Note: the PDK is modified. The flow below ran on ASAP7 with modified .lib files, in which the cells' delays, pin capacitances and power were randomly rescaled. The results are therefore not those of the original ASAP7. The other PDK files (.lef, .gds, wire RC) are unchanged.

[src/rtl/snn_pkg.sv]
// snn_pkg: shared configuration, types and helpers for the SNN spike readout slice.
//   T, N, CW, LANES    : neuron blocks, neurons per block, counter width, counts per beat
//   BEATS_PER_BLOCK    : output beats needed to cover one block
//   readout_state_t    : readout FSM states
//   count_t / sat_inc  : counter type and its saturating increment
// Index ports carry one bit more than $clog2 needs, so out-of-range spike addresses
// can be presented and flagged even when T and N are powers of two.
package snn_pkg;

  localparam int unsigned T     = 4;
  localparam int unsigned N     = 8;
  localparam int unsigned CW    = 8;
  localparam int unsigned LANES = 4;

  localparam int unsigned BEATS_PER_BLOCK = N / LANES;
  localparam int unsigned BEATS           = T * BEATS_PER_BLOCK;

  localparam int unsigned TW    = (T > 1) ? $clog2(T) : 1;
  localparam int unsigned NW    = (N > 1) ? $clog2(N) : 1;
  localparam int unsigned BLK_W = TW + 1;
  localparam int unsigned NRN_W = NW + 1;
  localparam int unsigned IDX_W = ((T * N) > 1) ? $clog2(T * N) : 1;
  localparam int unsigned BW    = (BEATS > 1) ? $clog2(BEATS) : 1;
  localparam int unsigned DW    = LANES * CW;

  typedef enum logic [1:0] {IDLE, ACCUM, DRAIN} readout_state_t;

  typedef logic [CW-1:0] count_t;

  localparam count_t CNT_MAX = '1;

  function automatic count_t sat_inc(input count_t c);
    return (c == CNT_MAX) ? c : c + 1'b1;
  endfunction

endpackage

[src/rtl/snn_spike_count_bank.sv]
// snn_spike_count_bank: T*N saturating spike counters, stored block-major
// (flat index = block*N + neuron), so beat b covers flat indices b*LANES .. b*LANES+LANES-1.
//   clk, reset      : clock, asynchronous active-high reset (all counters to 0)
//   inc_en_i        : increment counter inc_idx_i this cycle
//   inc_idx_i       : flat counter index for the increment
//   inc_at_max_o    : addressed counter is already saturated
//   rc_beat_i       : beat index for the read-and-clear port
//   rc_clr_i        : clear the LANES counters of rc_beat_i at the next edge
//   rc_data_o       : LANES counts of rc_beat_i, lane k at [k*CW +: CW]
module snn_spike_count_bank
  import snn_pkg::*;
(
  input  logic             clk,
  input  logic             reset,
  input  logic             inc_en_i,
  input  logic [IDX_W-1:0] inc_idx_i,
  output logic             inc_at_max_o,
  input  logic [BW-1:0]    rc_beat_i,
  input  logic             rc_clr_i,
  output logic [DW-1:0]    rc_data_o
);

  count_t cnt_q [T*N];
  count_t cnt_d [T*N];

  assign inc_at_max_o = (cnt_q[inc_idx_i] == CNT_MAX);

  always_comb begin
    rc_data_o = '0;
    for (int k = 0; k < LANES; k++) begin
      rc_data_o[k*CW +: CW] = cnt_q[IDX_W'(32'(rc_beat_i) * LANES + k)];
    end
  end

  always_comb begin
    cnt_d = cnt_q;
    if (inc_en_i) begin
      cnt_d[inc_idx_i] = sat_inc(cnt_q[inc_idx_i]);
    end
    // Clear wins over a same-cycle increment of the same counter.
    if (rc_clr_i) begin
      for (int k = 0; k < LANES; k++) begin
        cnt_d[IDX_W'(32'(rc_beat_i) * LANES + k)] = '0;
      end
    end
  end

  always_ff @(posedge clk or posedge reset) begin
    if (reset) begin
      for (int i = 0; i < T * N; i++) begin
        cnt_q[i] <= '0;
      end
    end else begin
      cnt_q <= cnt_d;
    end
  end

endmodule

[src/rtl/snn_spike_readout.sv]
// snn_spike_readout: per-(block,neuron) spike counter bank with an AXI-Stream drain.
// Counts spikes while time_step is high, then streams all T*N counts, LANES per beat,
// clearing each beat's counters as it is taken into the output register.
//   clk, reset            : clock, asynchronous active-high reset
//   time_step             : window enable, high = accumulate
//   spike_valid           : one spike event this cycle at (spike_block, spike_neuron)
//   m_tvalid/m_tready     : AXIS handshake
//   m_tdata / m_tlast     : LANES counts per beat / final beat of a frame
//   drop_count            : spikes seen while draining (saturating, 16 bit)
//   sat_flag, err_index   : sticky saturation / out-of-range address flags
// Optional feature, macro SNN_READOUT_TUSER_EN: adds m_tuser = block index of the beat.
module snn_spike_readout
  import snn_pkg::*;
(
  input  logic             clk,
  input  logic             reset,
  input  logic             time_step,
  input  logic             spike_valid,
  input  logic [BLK_W-1:0] spike_block,
  input  logic [NRN_W-1:0] spike_neuron,
  output logic             m_tvalid,
  input  logic             m_tready,
  output logic [DW-1:0]    m_tdata,
  output logic             m_tlast,
  output logic [15:0]      drop_count,
  output logic             sat_flag,
  output logic             err_index
`ifdef SNN_READOUT_TUSER_EN
  ,
  output logic [TW-1:0]    m_tuser
`endif
);

  if ((N % LANES) != 0) begin : g_bad_lanes
    $error("snn_spike_readout: N must be a multiple of LANES");
  end

  readout_state_t   state_q, state_d;
  logic [BW-1:0]    beat_q, beat_d;     // next beat to load into the output register
  logic             tvalid_q, tvalid_d;
  logic [DW-1:0]    tdata_q, tdata_d;
  logic             tlast_q, tlast_d;
  logic [15:0]      drop_q, drop_d;
  logic             sat_q, sat_d;
  logic             err_q, err_d;
`ifdef SNN_READOUT_TUSER_EN
  logic [TW-1:0]    tuser_q, tuser_d;
`endif

  logic             in_range;
  logic             inc_en;
  logic [IDX_W-1:0] inc_idx;
  logic             at_max;
  logic             load;
  logic [DW-1:0]    rc_data;

  assign in_range = (32'(spike_block) < T) && (32'(spike_neuron) < N);
  assign inc_idx  = IDX_W'(32'(spike_block) * N + 32'(spike_neuron));

  snn_spike_count_bank u_bank (
    .clk          (clk),
    .reset        (reset),
    .inc_en_i     (inc_en),
    .inc_idx_i    (inc_idx),
    .inc_at_max_o (at_max),
    .rc_beat_i    (beat_q),
    .rc_clr_i     (load),
    .rc_data_o    (rc_data)
  );

  always_comb begin
    state_d  = state_q;
    beat_d   = beat_q;
    tvalid_d = tvalid_q;
    tdata_d  = tdata_q;
    tlast_d  = tlast_q;
    drop_d   = drop_q;
    sat_d    = sat_q;
    err_d    = err_q;
`ifdef SNN_READOUT_TUSER_EN
    tuser_d  = tuser_q;
`endif
    inc_en   = 1'b0;
    load     = 1'b0;

    if (spike_valid && !in_range) begin
      err_d = 1'b1;
    end

    unique case (state_q)
      IDLE: begin
        if (time_step) begin
          state_d = ACCUM;
        end
      end
      ACCUM: begin
        inc_en = spike_valid && in_range;
        if (inc_en && at_max) begin
          sat_d = 1'b1;
        end
        if (!time_step) begin
          state_d = DRAIN;
          beat_d  = '0;
        end
      end
      DRAIN: begin
        if (spike_valid && (drop_q != 16'hFFFF)) begin
          drop_d = drop_q + 16'd1;
        end
        // Counters are read and cleared as the beat enters the output register; nothing
        // can increment them during DRAIN, so this matches clearing at the handshake.
        load = !tvalid_q || (m_tready && !tlast_q);
        if (load) begin
          tvalid_d = 1'b1;
          tdata_d  = rc_data;
          tlast_d  = (32'(beat_q) == BEATS - 1);
          beat_d   = beat_q + 1'b1;
`ifdef SNN_READOUT_TUSER_EN
          tuser_d  = TW'(32'(beat_q) / BEATS_PER_BLOCK);
`endif
        end else if (tvalid_q && m_tready) begin
          // Handshake of the last beat closes the frame.
          tvalid_d = 1'b0;
          tlast_d  = 1'b0;
          beat_d   = '0;
          state_d  = IDLE;
        end
      end
      default: begin
        state_d = IDLE;
      end
    endcase
  end

  always_ff @(posedge clk or posedge reset) begin
    if (reset) begin
      state_q  <= IDLE;
      beat_q   <= '0;
      tvalid_q <= 1'b0;
      tdata_q  <= '0;
      tlast_q  <= 1'b0;
      drop_q   <= '0;
      sat_q    <= 1'b0;
      err_q    <= 1'b0;
`ifdef SNN_READOUT_TUSER_EN
      tuser_q  <= '0;
`endif
    end else begin
      state_q  <= state_d;
      beat_q   <= beat_d;
      tvalid_q <= tvalid_d;
      tdata_q  <= tdata_d;
      tlast_q  <= tlast_d;
      drop_q   <= drop_d;
      sat_q    <= sat_d;
      err_q    <= err_d;
`ifdef SNN_READOUT_TUSER_EN
      tuser_q  <= tuser_d;
`endif
    end
  end

  assign m_tvalid   = tvalid_q;
  assign m_tdata    = tdata_q;
  assign m_tlast    = tlast_q;
  assign drop_count = drop_q;
  assign sat_flag   = sat_q;
  assign err_index  = err_q;
`ifdef SNN_READOUT_TUSER_EN
  assign m_tuser    = tuser_q;
`endif

endmodule

[config.mk]
export PLATFORM = asap7
export DESIGN_NAME = snn_spike_readout
export DESIGN_NICKNAME = d
export VERILOG_FILES = /design/src/rtl/snn_pkg.sv /design/src/rtl/snn_spike_count_bank.sv /design/src/rtl/snn_spike_readout.sv
export SDC_FILE = /design/constraint.sdc
export NUM_CORES = 1
export LEC_CHECK = 0
export ABC_AREA = 1
export BUFFER_PORTS_ARGS = -buffer_cell BUFx2_ASAP7_75t_R
export CAP_MARGIN = 0
export CORE_ASPECT_RATIO = 1.75
export CORE_MARGIN = 1
export CORE_UTILIZATION = 45
export CORNER = WC
export CTS_CLUSTER_SIZE = 30
export DETAILED_ROUTE_END_ITERATION = 12
export GPL_ROUTABILITY_DRIVEN = 1
export PLACE_DENSITY = 0.64
export SYNTH_ARGS = -nofsm -noshare
export SYNTH_HDL_FRONTEND = slang
export SYNTH_HIERARCHICAL = 1
export SYNTH_MINIMUM_KEEP_SIZE = 0
export SYNTH_SLANG_ARGS = --single-unit
export WC_NLDM_LIB_FILES = /design/modified/asap7sc7p5t_AO_RVT_SS_nldm_211120.lib /design/modified/asap7sc7p5t_INVBUF_RVT_SS_nldm_220122.lib /design/modified/asap7sc7p5t_OA_RVT_SS_nldm_211120.lib /design/modified/asap7sc7p5t_SIMPLE_RVT_SS_nldm_211120.lib /design/modified/asap7sc7p5t_SEQ_RVT_SS_nldm_220123.lib
[constraint.sdc]
# times in ps, capacitances in fF
create_clock -name clk -period 3120 [get_ports clk]
set_input_delay 624 -clock clk [delete_from_list [all_inputs] [get_ports clk]]
set_output_delay 624 -clock clk [all_outputs]
set_load 2 [all_outputs]
[asap7_excerpts/config.mk]
# Excerpt of asap7/config.mk
# The design's config.mk overrides what is set with ?=.
export DONT_USE_CELLS          = *x1p*_ASAP7* *xp*_ASAP7*
export DONT_USE_CELLS          += SDF* ICG*
export MIN_ROUTING_LAYER       ?= M2
export MIN_CLK_ROUTING_LAYER   ?= M4
export MAX_ROUTING_LAYER       ?= M7
[asap7_excerpts/tech.lef]
# Excerpt of asap7/lef/asap7_tech_1x_201209.lef
LAYER M2
  TYPE ROUTING ;
  DIRECTION HORIZONTAL ;
  WIDTH 0.018 ;
  PITCH 0.045 0.036 ;
END M2
LAYER M3
  TYPE ROUTING ;
  DIRECTION VERTICAL ;
  PITCH 0.036 ;
  WIDTH 0.018 ;
END M3
LAYER M4
  TYPE ROUTING ;
  DIRECTION HORIZONTAL ;
  PITCH 0.048 ;
  WIDTH 0.024 ;
END M4
LAYER M5
  TYPE ROUTING ;
  DIRECTION VERTICAL ;
  PITCH 0.048 ;
  WIDTH 0.024 ;
END M5
LAYER M6
  TYPE ROUTING ;
  DIRECTION HORIZONTAL ;
  PITCH 0.064 ;
  WIDTH 0.032 ;
END M6
LAYER M7
  TYPE ROUTING ;
  DIRECTION VERTICAL ;
  PITCH 0.064 ;
  WIDTH 0.032 ;
  TYPE ROUTING ;
  DIRECTION VERTICAL ;
END M7
# Excerpt of asap7/lef/asap7sc7p5t_28_R_1x_220121a.lef
SITE asap7sc7p5t
  CLASS CORE ;
  SIZE 0.054 BY 0.270 ;
END asap7sc7p5t
[asap7_excerpts/setRC.tcl]
# Excerpt of asap7/setRC.tcl
# kohm/um and fF/um, for estimates until the routed wires are extracted.
set_layer_rc -layer M2 -resistance 4.62311E-02 -capacitance 1.84542E-01
set_layer_rc -layer M3 -resistance 3.63251E-02 -capacitance 1.53955E-01
set_layer_rc -layer M4 -resistance 2.03083E-02 -capacitance 1.89434E-01
set_layer_rc -layer M5 -resistance 1.93005E-02 -capacitance 1.71593E-01
set_layer_rc -layer M6 -resistance 1.18619E-02 -capacitance 1.76146E-01
set_layer_rc -layer M7 -resistance 1.25311E-02 -capacitance 1.47030E-01
set_wire_rc -signal -resistance 3.23151E-02 -capacitance 1.73323E-01
set_wire_rc -clock -resistance 5.13971E-02 -capacitance 1.44549E-01
[asap7_excerpts/modified/cells.lib]
/* modified .lib (not the original values) */
/* Excerpt of the modified library that the flow read. It holds, for a selection of cell families,
   the type with the most total area after synthesis of run 1. It also covers part of the worst
   setup path after synthesis of run 1. Some of that path's arcs have their delay table, with only
   the index points near the path's slews and loads. Of an arc's conditions, only those that set its
   delay on the path are kept. The other tables are samples, cut to their first index points. Units
   and nominal conditions, the same in each file, are given once. Everything else is left out. */
/* /design/modified/asap7sc7p5t_AO_RVT_SS_nldm_211120.lib (modified) */
library (asap7sc7p5t_AO_RVT_SS_nldm_211120) {
  delay_model : table_lookup;
  capacitive_load_unit (1,ff);
  leakage_power_unit : "1pW";
  time_unit : "1ps";
  voltage_unit : "1V";
  nom_voltage : 0.63;
  lu_table_template (delay_template_7x7_x1) {
    variable_1 : input_net_transition;
    variable_2 : total_output_net_capacitance;
  }
  power_lut_template (power_template_7x7_x1) {
    variable_1 : input_transition_time;
    variable_2 : total_output_net_capacitance;
  }
  cell (AO21x1_ASAP7_75t_R) {
    area : 0.08748;
    leakage_power () {
      value : 845.652;
    }
    pin (Y) {
      direction : output;
      function : "(A1 * A2) + (B)";
      timing () {
        related_pin : "A1";
        timing_sense : positive_unate;
        timing_type : combinational;
        cell_rise (delay_template_7x7_x1) {
          index_1 ("5, 10, 20");
          index_2 ("0.72, 1.44");
          values ( \
            "36.0597, 43.7329", \
            "37.905, 45.5828", \
            "41.474, 49.1017" \
          );
        }
      }
      internal_power () {
        related_pin : "B";
        when : "(!A1 * !A2)";
        rise_power (power_template_7x7_x1) {
          index_1 ("5, 10, 20");
          index_2 ("0.72, 1.44");
          values ( \
            "0.0644026, 0.0665153", \
            "0.062537, 0.0647315", \
            "0.0591071, 0.0610487" \
          );
        }
      }
    }
    pin (A1) {
      direction : input;
      capacitance : 0.586537;
    }
    pin (A2) {
      direction : input;
      capacitance : 0.602207;
    }
    pin (B) {
      direction : input;
      capacitance : 0.603221;
    }
  }
}
/* /design/modified/asap7sc7p5t_INVBUF_RVT_SS_nldm_220122.lib (modified) */
library (asap7sc7p5t_INVBUF_RVT_SS_nldm_211120) {
  lu_table_template (delay_template_7x7_x1) {
    variable_1 : input_net_transition;
    variable_2 : total_output_net_capacitance;
  }
  cell (BUFx2_ASAP7_75t_R) {
    area : 0.0729;
    leakage_power () {
      value : 1056.1;
    }
    pin (Y) {
      direction : output;
      function : "A";
    }
    pin (A) {
      direction : input;
      capacitance : 0.42546;
    }
  }
  cell (BUFx6f_ASAP7_75t_R) {
    area : 0.1458;
    pin (Y) {
      direction : output;
      function : "A";
      timing () {
        related_pin : "A";
        timing_sense : positive_unate;
        timing_type : combinational;
        cell_rise (delay_template_7x7_x1) {
          index_1 ("80, 160");
          index_2 ("2.88, 5.76, 11.52");
          values ( \
            "48.6773, 53.2324, 61.1849", \
            "63.8601, 68.7861, 76.9797" \
          );
        }
      }
    }
    pin (A) {
      direction : input;
      capacitance : 0.940162;
    }
  }
  cell (INVx1_ASAP7_75t_R) {
    area : 0.04374;
    leakage_power () {
      value : 374.794;
    }
    pin (Y) {
      direction : output;
      function : "!A";
    }
    pin (A) {
      direction : input;
      capacitance : 0.451437;
    }
  }
  cell (INVx3_ASAP7_75t_R) {
    area : 0.0729;
    pin (Y) {
      direction : output;
      function : "!A";
      timing () {
        related_pin : "A";
        timing_sense : negative_unate;
        timing_type : combinational;
        cell_rise (delay_template_7x7_x1) {
          index_1 ("20, 40, 80");
          index_2 ("2.88, 5.76");
          values ( \
            "19.7986, 27.1819", \
            "26.4235, 36.0806", \
            "34.9978, 48.6377" \
          );
        }
      }
    }
    pin (A) {
      direction : input;
      capacitance : 1.28089;
    }
  }
}
/* /design/modified/asap7sc7p5t_OA_RVT_SS_nldm_211120.lib (modified) */
library (asap7sc7p5t_OA_RVT_SS_nldm_211120) {
  lu_table_template (delay_template_7x7_x1) {
    variable_1 : input_net_transition;
    variable_2 : total_output_net_capacitance;
  }
  power_lut_template (power_template_7x7_x1) {
    variable_1 : input_transition_time;
    variable_2 : total_output_net_capacitance;
  }
  cell (OAI21x1_ASAP7_75t_R) {
    area : 0.11664;
    leakage_power () {
      value : 1641.92;
    }
    pin (Y) {
      direction : output;
      function : "(!A1 * !A2) + (!B)";
      timing () {
        related_pin : "B";
        timing_sense : negative_unate;
        timing_type : combinational;
        when : "(!A1 * A2)";
        cell_fall (delay_template_7x7_x1) {
          index_1 ("40, 80, 160");
          index_2 ("0.72, 1.44");
          values ( \
            "31.8606, 38.3952", \
            "41.8277, 50.9172", \
            "55.6883, 67.7985" \
          );
        }
      }
      internal_power () {
        related_pin : "B";
        when : "(!A1 * A2)";
        rise_power (power_template_7x7_x1) {
          index_1 ("5, 10");
          index_2 ("0.72, 1.44, 2.88");
          values ( \
            "0.177013, 0.179228, 0.181171", \
            "0.173866, 0.176076, 0.17921" \
          );
        }
      }
    }
    pin (A1) {
      direction : input;
      capacitance : 0.802027;
    }
    pin (A2) {
      direction : input;
      capacitance : 0.682006;
    }
    pin (B) {
      direction : input;
      capacitance : 0.910697;
    }
  }
}
/* /design/modified/asap7sc7p5t_SIMPLE_RVT_SS_nldm_211120.lib (modified) */
library (asap7sc7p5t_SIMPLE_RVT_SS_nldm_211120) {
  lu_table_template (delay_template_7x7_x1) {
    variable_1 : input_net_transition;
    variable_2 : total_output_net_capacitance;
  }
  cell (AND3x1_ASAP7_75t_R) {
    area : 0.08748;
    leakage_power () {
      value : 1010.23;
    }
    pin (Y) {
      direction : output;
      function : "(A * B * C)";
      timing () {
        related_pin : "A";
        timing_sense : positive_unate;
        timing_type : combinational;
        cell_rise (delay_template_7x7_x1) {
          index_1 ("20, 40");
          index_2 ("0.72, 1.44, 2.88");
          values ( \
            "60.0349, 69.7201, 86.6088", \
            "69.7044, 79.3591, 96.2344" \
          );
        }
      }
    }
    pin (A) {
      direction : input;
      capacitance : 0.477341;
    }
    pin (B) {
      direction : input;
      capacitance : 0.444686;
    }
    pin (C) {
      direction : input;
      capacitance : 0.443998;
    }
  }
  cell (NAND2x1_ASAP7_75t_R) {
    area : 0.08748;
    leakage_power () {
      value : 642.537;
    }
    pin (Y) {
      direction : output;
      function : "(!A) + (!B)";
    }
    pin (A) {
      direction : input;
      capacitance : 0.73067;
    }
    pin (B) {
      direction : input;
      capacitance : 0.730311;
    }
  }
  cell (NAND3x1_ASAP7_75t_R) {
    area : 0.16038;
    pin (Y) {
      direction : output;
      function : "(!A) + (!B) + (!C)";
      timing () {
        related_pin : "A";
        timing_sense : negative_unate;
        timing_type : combinational;
        cell_fall (delay_template_7x7_x1) {
          index_1 ("40, 80");
          index_2 ("2.88, 5.76");
          values ( \
            "44.2631, 62.8153", \
            "57.1599, 80.4715" \
          );
        }
      }
    }
    pin (A) {
      direction : input;
      capacitance : 0.952187;
    }
    pin (B) {
      direction : input;
      capacitance : 0.925177;
    }
    pin (C) {
      direction : input;
      capacitance : 0.884231;
    }
  }
  cell (NOR2x1_ASAP7_75t_R) {
    area : 0.08748;
    leakage_power () {
      value : 1027.92;
    }
    pin (Y) {
      direction : output;
      function : "(!A * !B)";
      timing () {
        related_pin : "A";
        timing_sense : negative_unate;
        timing_type : combinational;
        cell_fall (delay_template_7x7_x1) {
          index_1 ("40, 80");
          index_2 ("0.72, 1.44");
          values ( \
            "35.2515, 42.2339", \
            "48.5476, 57.9322" \
          );
        }
      }
    }
    pin (A) {
      direction : input;
      capacitance : 1.00602;
    }
    pin (B) {
      direction : input;
      capacitance : 1.02255;
    }
  }
  cell (OR3x1_ASAP7_75t_R) {
    area : 0.08748;
    leakage_power () {
      value : 769.114;
    }
    pin (Y) {
      direction : output;
      function : "(A) + (B) + (C)";
      timing () {
        related_pin : "A";
        timing_sense : positive_unate;
        timing_type : combinational;
        cell_rise (delay_template_7x7_x1) {
          index_1 ("5, 10");
          index_2 ("0.72, 1.44");
          values ( \
            "27.9137, 34.9852", \
            "30.4442, 37.5505" \
          );
        }
      }
    }
    pin (A) {
      direction : input;
      capacitance : 0.46131;
    }
    pin (B) {
      direction : input;
      capacitance : 0.429159;
    }
    pin (C) {
      direction : input;
      capacitance : 0.429596;
    }
  }
  cell (TIEHIx1_ASAP7_75t_R) {
    area : 0.04374;
    leakage_power () {
      value : 1.23009;
    }
    pin (H) {
      direction : output;
      function : "1";
    }
  }
  cell (XNOR2x2_ASAP7_75t_R) {
    area : 0.16038;
    pin (Y) {
      direction : output;
      function : "(A * B) + (!A * !B)";
      timing () {
        related_pin : "B";
        timing_sense : negative_unate;
        timing_type : combinational;
        when : "!A";
        cell_fall (delay_template_7x7_x1) {
          index_1 ("10, 20, 40");
          index_2 ("1.44, 2.88");
          values ( \
            "52.9318, 58.5412", \
            "55.9515, 61.5495", \
            "61.3654, 66.9726" \
          );
        }
      }
    }
    pin (A) {
      direction : input;
      capacitance : 1.01045;
    }
    pin (B) {
      direction : input;
      capacitance : 0.961846;
    }
  }
  cell (XOR2x2_ASAP7_75t_R) {
    area : 0.16038;
    leakage_power () {
      value : 2896.55;
    }
    pin (Y) {
      direction : output;
      function : "(A * !B) + (!A * B)";
    }
    pin (A) {
      direction : input;
      capacitance : 0.948926;
    }
    pin (B) {
      direction : input;
      capacitance : 1.00929;
    }
  }
}
/* /design/modified/asap7sc7p5t_SEQ_RVT_SS_nldm_220123.lib (modified) */
library (asap7sc7p5t_SEQ_RVT_SS_nldm_220123) {
  lu_table_template (delay_template_7x7) {
    variable_1 : input_net_transition;
    variable_2 : total_output_net_capacitance;
  }
  power_lut_template (passive_power_template_7x1) {
    variable_1 : input_transition_time;
  }
  cell (DFFASRHQNx1_ASAP7_75t_R) {
    area : 0.37908;
    leakage_power () {
      value : 2803.07;
    }
    pin (QN) {
      direction : output;
      function : "IQN";
      timing () {
        related_pin : "CLK";
        timing_sense : non_unate;
        timing_type : rising_edge;
        cell_rise (delay_template_7x7) {
          index_1 ("5, 10, 20");
          index_2 ("0.72, 1.44, 2.88");
          values ( \
            "134.232, 148.705, 172.703", \
            "137.511, 152.01, 176.001", \
            "144.129, 158.642, 182.637" \
          );
        }
      }
    }
    pin (CLK) {
      direction : input;
      capacitance : 0.416623;
      internal_power () {
        when : "(!D * !RESETN * !SETN * !QN)";
        rise_power (passive_power_template_7x1) {
          index_1 ("5, 10");
          values ( \
            "0.227127, 0.225445" \
          );
        }
      }
    }
    pin (D) {
      direction : input;
      capacitance : 0.506699;
    }
    pin (RESETN) {
      direction : input;
      capacitance : 0.675864;
    }
    pin (SETN) {
      direction : input;
      capacitance : 0.985354;
    }
    ff (IQN,IQNN) {
      clear : "!SETN";
      clocked_on : "CLK";
      next_state : "!D";
      preset : "!RESETN";
    }
  }
}
(results with the modified .lib)
The excerpt's cells in the synthesized netlist of run 1

Instances and area:

| library cell                  | count | area (um^2) |
|---|---|---|
| DFFASRHQNx1                   | 313   | 118.652 |
| AO21x1                        | 552   | 48.289 |
| OAI21x1                       | 301   | 35.109 |
| INVx1                         | 590   | 25.807 |
| NAND2x1                       | 226   | 19.770 |
| NOR2x1                        | 96    | 8.398 |
| BUFx2                         | 90    | 6.561 |
| BUFx6f                        | 32    | 4.666 |
| OR3x1                         | 35    | 3.062 |
| XOR2x2                        | 18    | 2.887 |
| NAND3x1                       | 13    | 2.085 |
| AND3x1                        | 15    | 1.312 |
| XNOR2x2                       | 5     | 0.802 |
| INVx3                         | 2     | 0.146 |
| TIEHIx1                       | 2     | 0.087 |
| types not in the excerpt (21) | 461   | 44.411 |
| all cells                     | 2751  | 322.043 |

Cell delays on the worst setup path before layout of run 1

No wires, ideal clock.

Kind: input to register
Input arrival: 624.0 ps

Arcs:

| library cell | pins    | transitions  | slew at the input (ps) | fanout | output load (fF) | arc delay (ps) | output arrival (ps) |
|---|---|---|---|---|---|---|---|
| NAND2x1      | A to Y  | fall to rise | 0.0                    | 1      | 0.96             | 21.9           | 645.9 |
| XNOR2x2      | B to Y  | rise to fall | 35.1                   | 4      | 2.02             | 62.3           | 708.2 |
| INVx1        | A to Y  | fall to rise | 21.9                   | 4      | 1.89             | 28.3           | 736.5 |
| AND3x1       | A to Y  | rise to rise | 38.9                   | 1      | 0.43             | 65.2           | 801.8 |
| BUFx2        | A to Y  | rise to rise | 27.6                   | 9      | 7.24             | 60.6           | 862.3 |
| OAI21x1      | B to Y  | rise to fall | 65.7                   | 1      | 0.71             | 38.1           | 900.4 |
| NAND2x1      | A to Y  | fall to rise | 40.4                   | 1      | 0.98             | 42.5           | 943.0 |
| NOR2x1       | A to Y  | rise to fall | 45.1                   | 1      | 1.37             | 43.5           | 986.4 |
| NAND2x2      | A to Y  | fall to rise | 42.7                   | 4      | 4.06             | 54.3           | 1040.8 |
| NAND3x1      | A to Y  | rise to fall | 65.2                   | 3      | 2.91             | 52.6           | 1093.4 |
| INVx3        | A to Y  | fall to rise | 66.4                   | 3      | 3.23             | 33.6           | 1127.0 |
| NAND3x2      | C to Y  | rise to fall | 40.3                   | 7      | 9.36             | 56.2           | 1183.1 |
| NAND2x2      | A to Y  | fall to rise | 87.5                   | 5      | 4.18             | 74.5           | 1257.7 |
| BUFx6f       | A to Y  | rise to rise | 84.4                   | 10     | 6.82             | 55.6           | 1313.2 |
| OAI21x1      | A2 to Y | rise to fall | 28.7                   | 1      | 0.86             | 26.0           | 1339.3 |
| INVx2        | A to Y  | fall to rise | 30.9                   | 1      | 0.51             | 15.7           | 1354.9 |

Arrival time: 1354.9 ps
Required time: 3057.8 ps
Setup slack: 1702.8 ps

(results with the modified .lib)
==> metrics.txt, run 1 <==
GRT Residual Overflow 0; CP Max Fanout 52; unrepaired setup endpoints after global routing no; Mapped Cells 2751; ranking of synthesized cells by area DFFASRHQNx1 (37%), AO21x1 (15%), OAI21x1 (11%); CTS tree built; sequential element share of the synthesized area 36.8%; die extent in x 22.2 µm; Total Routing Usage GR 13.0%; I/O pins 64; Final Hold Vio Count 0; Post-CTS Setup Repair Bufs 0; post-synth top area cell DFFASRHQNx1; Max-Slew Margin vs Limit 2.40%; Post-Route WL 9.03 mm; Tmin final 1776 ps; status completed; Fmax 563 MHz; WL M4 762 µm; Final setup viols 0; reg2reg setup slack 2012 ps; first-pass GRT wire length 13.1 mm; Total Neg Setup Slack 0 ps; DP Wirelength 6.65 mm; DRT antenna net count 0; root buf cell BUFx8; Via Count 23800; Skew-Pair Late Insertion Delay 153 ps; CP required 3249 ps; Hold Path Depth 1; GR Util M3 31.4%; clk buf depth 3; DRT Pass-1 Iters 4; Min-Delay Endpoint sat_flag$_DFFE_PP0P_; routed length on M2 2.77 mm; period utilization 56.9%; cts repair resizes 0; CP Data Arrival Time 1905 ps; Hold Path Origin sat_flag$_DFFE_PP0P_; Worst Reg2Reg Path Length in Cells 14; vias in the first global route 20800; Total Die Area 831 µm²; Worst setup EP type flip-flop; max-cap violation count 0; initial core utilization 45.4%; Leak 2100 nW; Worst R2R Start u_bank/cnt_q[240]$_DFF_PP0_; clock skew 15.3 ps; Cell Pwr Density 1590 nW/µm²; Yosys cell types 36; dpl cells 3262; register bit total from synthesis 313; Final GP Congestion 0.623; CTS Hold Bufs 0; M4 GRT Util 1.43%; fin. max-slew vios 0; global route hottest layer M3; Warnings, synthesis 33; worst slew pin tran 312 ps; vias per cell 7.22; RR Endpoint u_bank/cnt_q[16]$_DFF_PP0_; fraction of registers with async set or reset after synthesis 100%; critical path class in2reg; clock sink total 313; DRC violations left 0; H-tree depth 1; IO Port Bufs 63; initial drt markers 550; top-count cell post-synth INVx1; TritonCTS Buffers 20; post-synth top area share 36.8%; type of origin of the critical path input pin; M3 WL 5.21 mm; VDD IR max 0.714 mV; Hold WC Path Type reg2reg; largest net degree at the start of global routing 59; WL/cell 2.74 µm; fill count 3913; synthesis-to-finish area growth 6.86%; nets 3036; Die Y 37.4 µm; core area 709 µm²; Mean Syn Cell Area 0.117 µm²; most frequent cells after synthesis INVx1 (590), AO21x1 (552), DFFASRHQNx1 (313); n_diodes 0; Primary FF master, synth DFFASRHQNx1; mapped cell area 322 µm²; fin cells 3298; proportion of layout cells with a drive suffix above 1 14.3%; Rows 130; GRT M2 Usage 26.2%; Reg clk slew, reported paths 28 ps
state kept, by name (all words and copies together), names as in the netlist:
name          cells
state_q           2
beat_q            3
m_tvalid          1
sat_flag          1
u_bank/cnt_q    256
m_tdata          32
drop_count       16
err_index         1
m_tlast           1
power by group:
part	switching, mW	total (mW)	internal (mW)
logic	0.164	0.266	0.100
clock network	0.0336	0.0746	0.0409
registers	0.0427	0.206	0.162
cell type report:
type	instances	area, µm²	area share, %
Multi-Input combinational cell	1485	150	43.5
Sequential cell	313	119	34.5
Inverter	777	37.1	10.8
Tie cell	313	13.7	3.98
Timing Repair Buffer	114	9.65	2.80
Tap cell	260	7.58	2.20
Clock buffer	25	6.59	1.91
Clock inverter	11	1.08	0.314
cell usage in the layout, fill, tap and decap left out, types with 2 or more instances in the layout:
cell	instances
OAI21x1	301
NAND2x1	226
NAND3x2	3
INVx4	6
INVx1	583
NOR3x1	2
OR3x1	35
DFFASRHQNx1	313
INVx2	189
BUFx8	3
NOR2x2	5
OAI22x1	48
AO21x1	551
INVx3	7
OA22x2	8
AND2x2	7
OA21x2	6
XNOR2x2	5
BUFx2	65
NAND2x2	16
XOR2x2	18
NAND3x1	13
AOI21x1	105
TIEHIx1	313
BUFx3	42
AND3x1	15
NOR2x1	96
BUFx16f	18
OR2x2	22
BUFx6f	9
worst max-delay path, cell delays in order:
cell and delay, ps:
BUFx5 87, INVx5 120, NAND2x2 215, OAI22x1 123, OAI21x1 60, NAND2x1 38
NOR2x1 42, NAND2x2 42, NAND3x1 71, INVx3 37, NAND3x2 93, NAND2x2 125
BUFx3 105, OAI21x1 51, INVx2 24
logic make-up (layout without fill, tap and decap cells):
| group | Yosys count | count (layout) | share of synthesized area (%) |
|---|---|---|---|
| compound gates | 1021 | 1021 | 32.5 |
| buf+inv | 951 | 927 | 16.6 |
| simple gates | 441 | 441 | 12.9 |
| flops | 313 | 313 | 36.8 |
| xor+xnor | 23 | 23 | 1.15 |
| other cells | 2 | 313 | 0.0272 |
metal layers:
metal,vias to the layer above,share of wire [%]
M5,0,3.2
M3,1494,58
M1,8691,-
M7,-,0
M4,108,8.4
M2,13500,31
M6,0,0
worst max path at each step:
stage / end / from
6_report: u_bank/cnt_q[152]$_DFF_PP0_ / spike_neuron[0]
5_1_grt: u_bank/cnt_q[229]$_DFF_PP0_ / spike_neuron[0]
4_1_cts: u_bank/cnt_q[152]$_DFF_PP0_ / spike_neuron[0]
3_5_place_dp: u_bank/cnt_q[152]$_DFF_PP0_ / spike_neuron[0]
3_3_place_gp: u_bank/cnt_q[176]$_DFF_PP0_ / spike_neuron[0]
2_1_floorplan: u_bank/cnt_q[0]$_DFF_PP0_ / reset
stage by stage:
| step | hold slack [ps] | power [mW] | utilization (%) | area, µm² | setup slack (ps) |
|---|---|---|---|---|---|
| 2_1_floorplan | 135 | 0.425 | - | 336 | 974 |
| 3_3_place_gp | 143 | 0.466 | 47.5 | 336 | 1243 |
| 3_5_place_dp | 144 | 0.470 | 47.5 | 336 | 1236 |
| 4_1_cts | 144 | 0.544 | 48.5 | 344 | 1396 |
| 5_1_grt | 154 | 0.565 | 48.5 | 344 | 1340 |
| 6_report | 144 | 0.546 | 48.5 | 344 | 1344 |
Power figures use the tool's default switching activity.
==> inputs of run 2 (changes only) <==
--- a/config.mk
+++ b/config.mk
@@ -5,7 +5,7 @@
 export SDC_FILE = /design/constraint.sdc
 export NUM_CORES = 1
 export LEC_CHECK = 0
-export ABC_AREA = 1
+export ABC_AREA = 0
 export BUFFER_PORTS_ARGS = -buffer_cell BUFx2_ASAP7_75t_R
 export CAP_MARGIN = 0
 export CORE_ASPECT_RATIO = 1.75
==> constraint.sdc (replaced) <==
# times in ps, capacitances in fF
create_clock -name clk -period 1690 [get_ports clk]
set_input_delay 338 -clock clk [delete_from_list [all_inputs] [get_ports clk]]
set_output_delay 338 -clock clk [all_outputs]
set_load 2 [all_outputs]
(results with the modified .lib)
==> metrics.txt, run 2 <==
status completed (unchanged); Die Y 37.4 µm (about the same); unrepaired setup endpoints after global routing no (unchanged); Leak 2310 nW (was 2100 nW); CP cell instances BUFx2 > NAND2x1 > XNOR2x2 > NOR2x1 > AND3x1 > AOI22x1 > AND4x1 > AOI22x1 > AND4x1 > AO21x2 > OA211x2 (was BUFx5 > INVx5 > NAND2x2 > OAI22x1 > OAI21x1 > NAND2x1 > NOR2x1 > NAND2x2 > NAND3x1 > INVx3 > NAND3x2 > NAND2x2 > BUFx3 > OAI21x1 > INVx2); RR Endpoint u_bank/cnt_q[132]$_DFF_PP0_ (was u_bank/cnt_q[16]$_DFF_PP0_); largest net degree at the start of global routing 66 (was 59); Final GP Congestion 0.652 (was 0.623); worst slew pin tran 300 ps (was 312 ps); Fmax 711 MHz; CP delay by family, top simple AND/OR/NAND/NOR gates (unchanged); ranking of synthesized cells by area DFFASRHQNx1 (37%), OA211x2 (12%), NAND2x1 (8.4%) (was DFFASRHQNx1 (37%), AO21x1 (15%), OAI21x1 (11%)); type of origin of the critical path input pin (unchanged); Max-Slew Margin vs Limit 6.38% (was 2.40%); period utilization 83.2%; Biggest register u_bank/cnt_q (unchanged); Yosys cell types 38 (was 36); dpl cells 2749 (was 3262); DRT antenna net count 0 (unchanged); Total Neg Setup Slack 0 ps (unchanged); fin. max-slew vios 0 (unchanged); Warnings, synthesis 33 (unchanged); clock skew 15.2 ps (was 15.3 ps); H-tree depth 1 (unchanged); Total Routing Usage GR 12.3% (was 13.0%); initial core utilization 45.6% (was 45.4%); proportion of layout cells with a drive suffix above 1 29.3% (was 14.3%); vias per cell 8.29 (was 7.22); Via Count 23100 (was 23800); Final Hold Vio Count 0 (unchanged); most common cell after layout, fill and taps aside OA211x2 (was INVx1); CTS tree built (unchanged); Reg clk slew, reported paths 27 ps (was 28 ps); max incr delay on CP 176 ps (was 215 ps); Primary FF master, synth DFFASRHQNx1 (unchanged); buffer and inverter count on the worst path 1 (was 5); Final setup viols 0 (unchanged); Post-CTS Setup Repair Bufs 0 (unchanged); Tmin final 1406 ps; fin cells 2783 (was 3298); CP Data Arrival Time 1491 ps (was 1905 ps); vias in the first global route 19600 (was 20800); I/O pins 64 (unchanged); Hold Path Depth 1 (unchanged); reg2reg setup slack 584 ps (was 2012 ps); post-synth top area share 36.7% (was 36.8%); fill count 3661 (was 3913); Min-Delay Endpoint err_index$_DFFE_PP0P_ (was sat_flag$_DFFE_PP0P_); core area 709 µm² (unchanged); die extent in x 22.3 µm (was 22.2 µm); CTS Hold Bufs 0 (unchanged); IO Port Bufs 63 (unchanged); Post-Route WL 8.84 mm (was 9.03 mm); max reg flops 256 (unchanged); top-count cell post-synth OA211x2 (was INVx1); sequential element share of the synthesized area 36.7% (was 36.8%); post-synth top area cell DFFASRHQNx1 (unchanged); max-cap violation count 0 (unchanged); WL/cell 3.18 µm (was 2.74 µm); Total Die Area 833 µm² (was 831 µm²); Cell Pwr Density 2110 nW/µm² (was 1590 nW/µm²); cts repair resizes 0 (unchanged); mapped cell area 323 µm² (was 322 µm²); GRT Residual Overflow 0 (unchanged); slowest CP cell AND4x1 (was NAND2x2); Worst Reg2Reg Path Length in Cells 8 (was 14); VDD IR max 0.985 mV (was 0.714 mV); most frequent cells after synthesis OA211x2 (332), DFFASRHQNx1 (313), NAND2x1 (311) (was INVx1 (590), AO21x1 (552), DFFASRHQNx1 (313)); nets 2522 (was 3036); clock sink total 313 (unchanged); DP Wirelength 6.48 mm (was 6.65 mm); DRC violations left 0 (unchanged); Worst setup EP type flip-flop (unchanged); TritonCTS Buffers 19 (was 20); Worst R2R Start u_bank/cnt_q[225]$_DFF_PP0_ (was u_bank/cnt_q[240]$_DFF_PP0_); commonest non-fill, non-tap cells in the layout OA211x2 (332), DFFASRHQNx1 (313), TIEHIx1 (313) (was INVx1 (583), AO21x1 (551), DFFASRHQNx1 (313), TIEHIx1 (313), OAI21x1 (301)); Rows 130 (unchanged); Mapped Cells 2495 (was 2751); clk buf depth 3 (unchanged); DRT Pass-1 Iters 6 (was 4); hold_ws 145 ps (was 144 ps); Skew-Pair Late Insertion Delay 152 ps (was 153 ps); register bit total from synthesis 313 (unchanged); Hold Path Origin err_index$_DFFE_PP0P_ (was sat_flag$_DFFE_PP0P_); root buf cell BUFx8 (unchanged); fraction of registers with async set or reset after synthesis 100% (unchanged); first-pass GRT wire length 12.5 mm (was 13.1 mm); CP required 1776 ps (was 3249 ps); critical path class in2reg (unchanged); initial drt markers 610 (was 550); n_diodes 0 (unchanged); Hold WC Path Type reg2reg (unchanged); Mean Syn Cell Area 0.129 µm² (was 0.117 µm²); CP Max Fanout 32 (was 52); synthesis-to-finish area growth -1.50% (was 6.86%)
run 2: cell count changes after synthesis, sizes merged, moves of 48 or more:
cell,previous run,this run
INV,777,257
AO21,552,139
BUF,174,463
OAI21,301,21
NAND2,242,311
AOI22,0,52
AOI21,105,11
OR4,0,48
OA211,0,332
OA21,6,69
AND2,7,64
run 2: report_power, final:
group          leakage (nW)  switching [mW]  internal [mW]  total (mW)
clock network          78.1          0.0595         0.0686       0.128
logic                  1690           0.156          0.118       0.275
registers               539          0.0372          0.232       0.270
total                  2310           0.252          0.418       0.673
run 2: how the worst max path moves through the flow:
stage                     from                     endpoint  slack (ps)  cells past startpoint
2_1_floorplan  spike_neuron[3]   u_bank/cnt_q[83]$_DFF_PP0_         473                     14
3_3_place_gp   spike_neuron[3]   u_bank/cnt_q[26]$_DFF_PP0_         174                     12
3_5_place_dp   spike_neuron[3]   u_bank/cnt_q[26]$_DFF_PP0_         152                     12
4_1_cts        spike_neuron[3]   u_bank/cnt_q[26]$_DFF_PP0_         311                     12
5_1_grt        spike_neuron[3]   u_bank/cnt_q[26]$_DFF_PP0_         267                     12
6_report       spike_neuron[3]  u_bank/cnt_q[132]$_DFF_PP0_         284                     11
run 2: kinds of logic after synthesis:
| logic type | share of synthesized area, % |
|---|---|
| and+or+nand+nor | 21.5 |
| buffers and inverters | 17.6 |
| AOI/OAI and AO/OA | 23.3 |
| xor gates and xnor gates | 0.817 |
| DFF | 36.7 |
| other | 0.0271 |
run 2: final cells by class:
class / count / area [µm²] / area share [%]
clock buffers: 24 / 6.02 / 1.89
clock inverters: 10 / 0.977 / 0.307
inverters: 257 / 11.5 / 3.61
multi-input cells: 1460 / 147 / 46.3
flip-flops and latches: 313 / 119 / 37.3
well taps: 260 / 7.58 / 2.38
tie cells: 313 / 13.7 / 4.30
repair buffers: 146 / 12.3 / 3.87
run 2: metal layers:
metal / global-route usage, % / vias to the layer above / wire length [µm]
M1: - / 7902 / -
M2: 24.3 / 13200 / 2670
M3: 28.3 / 1712 / 4790
M4: 1.65 / 199 / 791
M5: 5.24 / 2 / 562
M6: 0 / 2 / 0
M7: 0.280 / - / 23
run 2: worst register-to-register path, stage delays in order, from the launching register on:
cell and delay [ps]:
DFFASRHQNx1 183, AND2x2 90, AO21x1 59, OA22x2 68, AND4x1 65, AOI22x1 99
AND4x1 177, AO21x2 169, OA211x2 133
run 2: per-stage QoR:
| step | worst slack (ps) | util [%] | cell area [µm²] | power, mW |
|---|---|---|---|---|
| final | 284 | 44.9 | 318 | 0.673 |
| after global routing | 267 | 44.9 | 318 | 0.694 |
| after CTS | 311 | 44.9 | 318 | 0.673 |
| after detailed placement | 152 | 43.9 | 311 | 0.547 |
| after global placement | 174 | 43.9 | 311 | 0.544 |
| after floorplan | 473 | - | 337 | 0.567 |
